<file path="src/rtl/boot_loader_if.sv">
// Host/memory-side bus of the boot loader: byte stream in, word writes and status out.
interface boot_loader_if;
    localparam int unsigned W = 24;

    logic         start;
    logic [W-1:0] len;
    logic [7:0]   byte_in;
    logic         byte_valid;
    logic         byte_ready;
    logic [W-1:0] waddr;
    logic [W-1:0] wdata;
    logic         wen;
    logic         proc_rst;
    logic         done;
    logic         err;

    // Host side: requests loads and supplies bytes
    modport master (
        output start, len, byte_in, byte_valid,
        input  byte_ready, waddr, wdata, wen, proc_rst, done, err
    );

    // Loader side
    modport slave (
        input  start, len, byte_in, byte_valid,
        output byte_ready, waddr, wdata, wen, proc_rst, done, err
    );
endinterface

</file>
<file path="src/rtl/boot_loader.sv">
// Boot loader: packs host bytes little-endian into 24-bit words, writes them to
// memory, then releases the processor from reset.
module boot_loader #(
    parameter int unsigned MEM_SIZE = 128
) (
    input  logic          clk,
    input  logic          rst,
    boot_loader_if.slave  bus
);
    localparam int unsigned W  = 24;
    localparam int unsigned CW = W + 1;

    typedef enum logic [2:0] {IDLE, B0, B1, B2, WRITE, RUN, ERR} state_t;

    state_t         state;
    state_t         next_state;
    logic [W-1:0]   len_q;
    logic [W-1:0]   cnt_q;
    logic [15:0]    asm_q;

    logic           byte_ready_q;
    logic           wen_q;
    logic [W-1:0]   waddr_q;
    logic [W-1:0]   wdata_q;
    logic           proc_rst_q;
    logic           done_q;
    logic           err_q;

    logic           byte_ready_d;
    logic           wen_d;
    logic           proc_rst_d;
    logic           done_d;
    logic           err_d;

    logic           accept;
    logic           start_ok;
    logic           more_words;

    // byte_ready_q is high exactly in B0..B2, so it doubles as the accept qualifier
    assign accept     = byte_ready_q & bus.byte_valid;
    assign start_ok   = bus.start & ((state == IDLE) | (state == RUN) | (state == ERR));
    assign more_words = (CW'(cnt_q) + CW'(1)) < CW'(len_q);

    assign bus.byte_ready = byte_ready_q;
    assign bus.wen        = wen_q;
    assign bus.waddr      = waddr_q;
    assign bus.wdata      = wdata_q;
    assign bus.proc_rst   = proc_rst_q;
    assign bus.done       = done_q;
    assign bus.err        = err_q;

    // State register
    always_ff @(posedge clk or posedge rst) begin
        if (rst) begin
            state <= IDLE;
        end else begin
            state <= next_state;
        end
    end

    // Next-state logic; start only honoured when no load is in flight
    always_comb begin
        next_state = state;
        if (start_ok) begin
            if (bus.len == '0) begin
                next_state = RUN;
            end else if (bus.len > W'(MEM_SIZE)) begin
                next_state = ERR;
            end else begin
                next_state = B0;
            end
        end else begin
            case (state)
                B0:      if (accept) next_state = B1;
                B1:      if (accept) next_state = B2;
                B2:      if (accept) next_state = WRITE;
                WRITE:   next_state = more_words ? B0 : RUN;
                default: next_state = state;
            endcase
        end
    end

    // Output decode from the upcoming state, so registered outputs line up with it
    always_comb begin
        byte_ready_d = 1'b0;
        wen_d        = 1'b0;
        proc_rst_d   = 1'b1;
        done_d       = 1'b0;
        err_d        = 1'b0;
        case (next_state)
            B0, B1, B2: byte_ready_d = 1'b1;
            WRITE:      wen_d        = 1'b1;
            RUN: begin
                proc_rst_d = 1'b0;
                done_d     = 1'b1;
            end
            ERR:        err_d        = 1'b1;
            default:    ;
        endcase
    end

    // Output registers and datapath: length latch, word counter, byte assembly
    always_ff @(posedge clk or posedge rst) begin
        if (rst) begin
            byte_ready_q <= 1'b0;
            wen_q        <= 1'b0;
            waddr_q      <= '0;
            wdata_q      <= '0;
            proc_rst_q   <= 1'b1;
            done_q       <= 1'b0;
            err_q        <= 1'b0;
            len_q        <= '0;
            cnt_q        <= '0;
            asm_q        <= '0;
        end else begin
            byte_ready_q <= byte_ready_d;
            wen_q        <= wen_d;
            proc_rst_q   <= proc_rst_d;
            done_q       <= done_d;
            err_q        <= err_d;
            if (start_ok) begin
                len_q <= bus.len;
                cnt_q <= '0;
            end else if (state == WRITE) begin
                cnt_q <= cnt_q + W'(1);
            end
            if (accept) begin
                case (state)
                    B0:      asm_q[7:0]  <= bus.byte_in;
                    B1:      asm_q[15:8] <= bus.byte_in;
                    B2: begin
                        wdata_q <= {bus.byte_in, asm_q};
                        waddr_q <= cnt_q;
                    end
                    default: ;
                endcase
            end
        end
    end
endmodule

</file>
<file path="src/flat_wrapper.sv">
// flat-port wrapper written by rule: the top's interface ports become plain ports
module boot_loader_flat 
#(
    parameter int unsigned MEM_SIZE = 128
)
  (clk, rst, bus_start, bus_len, bus_byte_in, bus_byte_valid, bus_byte_ready, bus_waddr, bus_wdata, bus_wen, bus_proc_rst, bus_done, bus_err);
  boot_loader_if bus_i ();
  input  logic clk;
  input  logic rst;
  input wire logic [$bits(bus_i.start)-1:0] bus_start;
  input wire logic [$bits(bus_i.len)-1:0] bus_len;
  input wire logic [$bits(bus_i.byte_in)-1:0] bus_byte_in;
  input wire logic [$bits(bus_i.byte_valid)-1:0] bus_byte_valid;
  output wire logic [$bits(bus_i.byte_ready)-1:0] bus_byte_ready;
  output wire logic [$bits(bus_i.waddr)-1:0] bus_waddr;
  output wire logic [$bits(bus_i.wdata)-1:0] bus_wdata;
  output wire logic [$bits(bus_i.wen)-1:0] bus_wen;
  output wire logic [$bits(bus_i.proc_rst)-1:0] bus_proc_rst;
  output wire logic [$bits(bus_i.done)-1:0] bus_done;
  output wire logic [$bits(bus_i.err)-1:0] bus_err;
  assign bus_i.start = bus_start;
  assign bus_i.len = bus_len;
  assign bus_i.byte_in = bus_byte_in;
  assign bus_i.byte_valid = bus_byte_valid;
  assign bus_byte_ready = bus_i.byte_ready;
  assign bus_waddr = bus_i.waddr;
  assign bus_wdata = bus_i.wdata;
  assign bus_wen = bus_i.wen;
  assign bus_proc_rst = bus_i.proc_rst;
  assign bus_done = bus_i.done;
  assign bus_err = bus_i.err;
  boot_loader #(.MEM_SIZE(MEM_SIZE)) u_core (.clk(clk), .rst(rst), .bus(bus_i));
endmodule
</file>
<file path="config.mk">
export PLATFORM = ihp-sg13g2
export DESIGN_NAME = boot_loader_flat
export DESIGN_NICKNAME = d
export VERILOG_FILES = /design/src/rtl/boot_loader_if.sv /design/src/rtl/boot_loader.sv /design/src/flat_wrapper.sv
export SDC_FILE = /design/constraint.sdc
export NUM_CORES = 1
export LEC_CHECK = 0
export ABC_AREA = 1
export BUFFER_PORTS_ARGS = -buffer_cell sg13g2_buf_2
export CELL_PAD_IN_SITES_DETAIL_PLACEMENT = 2
export CELL_PAD_IN_SITES_GLOBAL_PLACEMENT = 2
export CORE_UTILIZATION = 38
export DETAILED_ROUTE_END_ITERATION = 8
export GPL_ROUTABILITY_DRIVEN = 0
export PLACE_DENSITY_LB_ADDON = 0.3
export SYNTH_ARGS = -nofsm -noshare
export SYNTH_HDL_FRONTEND = slang
export SYNTH_SLANG_ARGS = --single-unit
</file>
<file path="constraint.sdc">
create_clock -name clk -period 3.4 [get_ports clk]
set_input_delay 0.51 -clock clk [delete_from_list [all_inputs] [get_ports clk]]
set_output_delay 0.51 -clock clk [all_outputs]
set_load 0.01 [all_outputs]
</file>
==> impl_metrics.py <==
metrics = {
    "critical_path": {
        "criticalPathCategory": "reg -> reg",
        "critical_path.startpoint_type": "register",
        "timing.critical_path.arrival_ns": 3.15,
        "critical_path_buf_inv_count": 1,
        "timing.critical_path.fanout_max": 7,
        "critical-path-top-delay-family": "simple AND/OR/NAND/NOR gates",
        "slowest_delay_ns": 0.33,
        "timing.critical_path.slowest_stage_cell": "sg13g2_nand4_1",
        "timing.critical_path.required_ns": 3.64,
        "cp-end-kind": "register",
    },
    "die": {
        "die_span_x_um": 197,
        "well_tap_cells": 0,
        "pin_count": 89,
        "floorplan.initialDensity_pct": 39.0,
        "core-area_sq_um": 25700,
        "fp.dieArea_sq_um": 38900,
        "die_h_um": 197,
        "row_count": 42,
    },
    "finish": {
        "final_core_util_pct": 48.6,
        "final_layout_size_suffix_gt1_share_pct": 20.2,
        "fillCellCount": 1587,
        "antenna-diode-count": 0,
        "design.final.nets": 791,
        "post_layout_nonfiller_instances": 761,
        "area_delta_synth_final_pct": 24.9,
    },
    "timing": {
        "min_period_over_period_pct": 85.5,
        "hold_violations": 0,
        "timing.setup.tns_ns": 0,
        "drv_fanout": 1,
        "min_period_ns": 2.91,
        "finalClockSkew_ns": 0.0156,
        "worst-slew-pin-transition_ns": 0.414,
        "maxSlewHeadroom_pct": 83.5,
        "setup_repair_after_global_routing_missed_its_margin": "false",
        "report.final.setup_viol": 0,
        "fin_worst_hold_slack_ns": 0.283,
        "fmax_ghz": 0.344,
        "max_slew_violation_total_from_the_final_report": 0,
    },
    "clock_network": {
        "hold_buffers": 0,
        "cts.path.max_buffers": 3,
        "cts_resized": 0,
        "ctsHtreeMaxLevel": 5,
        "clk_root_buffer_cell": "sg13g2_buf_8",
        "cts_clk_pin_slew_worst_paths_ns": 0.02,
        "tritoncts_num_sinks": 120,
        "cts_tree": "built",
        "cts_setup_buffers": 0,
        "cts-buffers-inserted": 49,
        "clock_latency_ns": 0.38,
    },
    "route": {
        "detailroute.via_count": 4466,
        "wl_mm": 21.9,
        "drt_pass1_iterations": 4,
        "post_route_drc_violation_count": 0,
        "drt-initial-drc-count": 195,
        "avgRoutedWirePerCell_um": 28.8,
        "vias_per_cell": 5.87,
        "ant_nets": 0,
    },
    "grt": {
        "initial_antenna_violation_count": 0,
        "grt_pass1_wl_mm": 35.0,
        "grt_use_metal2_pct": 20.1,
        "grt.metal3_usage_pct": 11.8,
        "pin_count_of_the_biggest_net_entering_global_routing": 17,
        "groute.layer.metal4.usage_pct": 0.0228,
        "global_route.overflow_total": 0,
        "grt.busiest_layer": "Metal2",
        "first_global_vias": 5041,
        "groute.usage.overall_pct": 7.76,
    },
    "synth": {
        "synth_largest_type_area_fraction_pct": 58.8,
        "postSynthRegisterBits": 120,
        "synth.yosys.seq_area_share_pct": 58.8,
        "synthDominantAreaCellType": "sg13g2_dfrbpq_1",
        "synthTopCellsByArea": "sg13g2_dfrbpq_1 (59%), sg13g2_nand2_1 (11%), sg13g2_o21ai_1 (7.0%), sg13g2_mux2_1 (5.1%), sg13g2_inv_1 (3.3%)",
        "yosys.cell_types.count": 27,
        "postSynthCellCount": 592,
        "synthesis.area_per_instance_sq_um": 16.9,
        "synth.net_count": 628,
        "yosysWarningCount": 1,
        "netlist_area_sq_um": 10000,
    },
    "place": {
        "io_buffers": 88,
        "detailedPlacementHpwl_mm": 16.3,
        "dpl.cell_count": 704,
    },
    "status": {
        "failed_checks": "max-fanout violations",
        "result_of_the_run": "finished with violations",
    },
    "job": {
        "max_cap_viol_count": 0,
    },
    "hold_path": {
        "hp-class": "reg -> reg",
    },
    "power": {
        "power_density_nw_per_um2": 434,
        "leakage_uw": 0.898,
        "max-vdd-ir-drop_mv": 8.45,
    },
}
-- stage by stage --
step	setup WS (ns)	total power, uW	cell area, sq um
detailed placement	0.505	3470	10900
global route	0.0488	5650	12500
finish	0.494	5420	12500
floorplan	0.627	3140	10000
CTS	0.466	5450	12500
global placement	0.661	3420	10900
-- area by class of cell --
class	count	area, sq um	share of cell area, %
inverters	62	343	2.75
repair buffers	134	1140	9.12
multi-input cells	388	3580	28.7
flip-flops and latches	120	5880	47.1
clock buffers	49	1500	12.0
clock inverters	8	43.5	0.349
-- power breakdown --
part / internal [uW] / switching (uW)
Sequential: 2480 / 174
Combinational: 345 / 460
Clock: 1400 / 555
Total: 4230 / 1190
-- cell usage in the layout (no fill, tap or decap), types with 2 or more instances in the layout --
cell type,count
sg13g2_a21oi_1,21
sg13g2_a22oi_1,6
sg13g2_and2_1,2
sg13g2_buf_1,45
sg13g2_buf_16,16
sg13g2_buf_2,88
sg13g2_buf_8,33
sg13g2_dfrbpq_1,120
sg13g2_inv_1,69
sg13g2_mux2_1,28
sg13g2_nand2_1,147
sg13g2_nand2_2,6
sg13g2_nand2b_1,3
sg13g2_nand3_1,16
sg13g2_nand3b_1,3
sg13g2_nand4_1,4
sg13g2_nor2_1,43
sg13g2_nor2_2,6
sg13g2_nor2b_1,5
sg13g2_nor4_1,5
sg13g2_o21ai_1,77
sg13g2_xnor2_1,11
-- cells by family after synthesis --
family          Yosys count  share of synthesized area [%]
compound gates          105                           9.67
xor+xnor                 11                           1.60
buf+inv                  84                           5.42
flops                   120                           58.8
mux                      29                           5.28
simple gates            243                           19.3
-- metal layers --
metal	wire, um	share of wire [%]
Metal5	0	0
Metal4	122	0.56
Metal3	9170	42
Metal2	12600	58
-- synth_stat cells --
library cell	count
sg13g2_a21oi_1	21
sg13g2_nand3_1	16
sg13g2_nand3b_1	3
sg13g2_buf_1	19
sg13g2_nand4_1	4
sg13g2_nand2_2	6
sg13g2_a21o_1	1
sg13g2_buf_4	1
sg13g2_inv_1	61
sg13g2_nor2_1	43
sg13g2_nor2b_1	5
sg13g2_nand2b_2	1
sg13g2_nor4_2	1
sg13g2_mux2_1	28
sg13g2_nor4_1	5
sg13g2_nand2b_1	3
sg13g2_nor2_2	6
sg13g2_buf_8	2
sg13g2_mux2_2	1
sg13g2_nand2_1	147
sg13g2_o21ai_1	77
sg13g2_and2_1	2
sg13g2_dfrbpq_1	120
sg13g2_inv_4	1
sg13g2_xnor2_1	11
sg13g2_nor3_1	1
sg13g2_a22oi_1	6
-- path summary, 6_finish.rpt --
kind	start	to	slack, ns	depth (start not counted)
setup / recovery	u_core.cnt_q[0]$_DFFE_PP0P_	u_core.bus.proc_rst$_DFF_PP1_	0.49	25
hold / removal	u_core.bus.waddr[4]$_DFFE_PP0P_	u_core.bus.waddr[4]$_DFFE_PP0P_	0.28	2
setup reg to reg	u_core.cnt_q[0]$_DFFE_PP0P_	u_core.bus.proc_rst$_DFF_PP1_	0.49	25
hold reg to reg	u_core.bus.waddr[4]$_DFFE_PP0P_	u_core.bus.waddr[4]$_DFFE_PP0P_	0.28	2
max in group asynchronous	rst	u_core.len_q[8]$_DFFE_PP0P_	1.95	6
min in group asynchronous	rst	u_core.bus.wdata[2]$_DFFE_PP0P_	0.51	2
-- registers in the layout, indices dropped and copies added, names as in the netlist --
signal,count
u_core.bus.proc_rst,1
u_core.bus.wdata,24
u_core.bus.waddr,24
u_core.asm_q,16
u_core.cnt_q,24
u_core.len_q,24
u_core.bus.done,1
u_core.bus.wen,1
u_core.state,3
u_core.bus.err,1
u_core.bus.byte_ready,1
-- tightest hold or removal path, delay by kind of cell (launching register included) --
kind / cells / cell delay, ns
compound gates: 1 / 0.04
simple gates: 1 / 0.04
flops: 1 / 0.17
(Power assumes the default switching activity.)
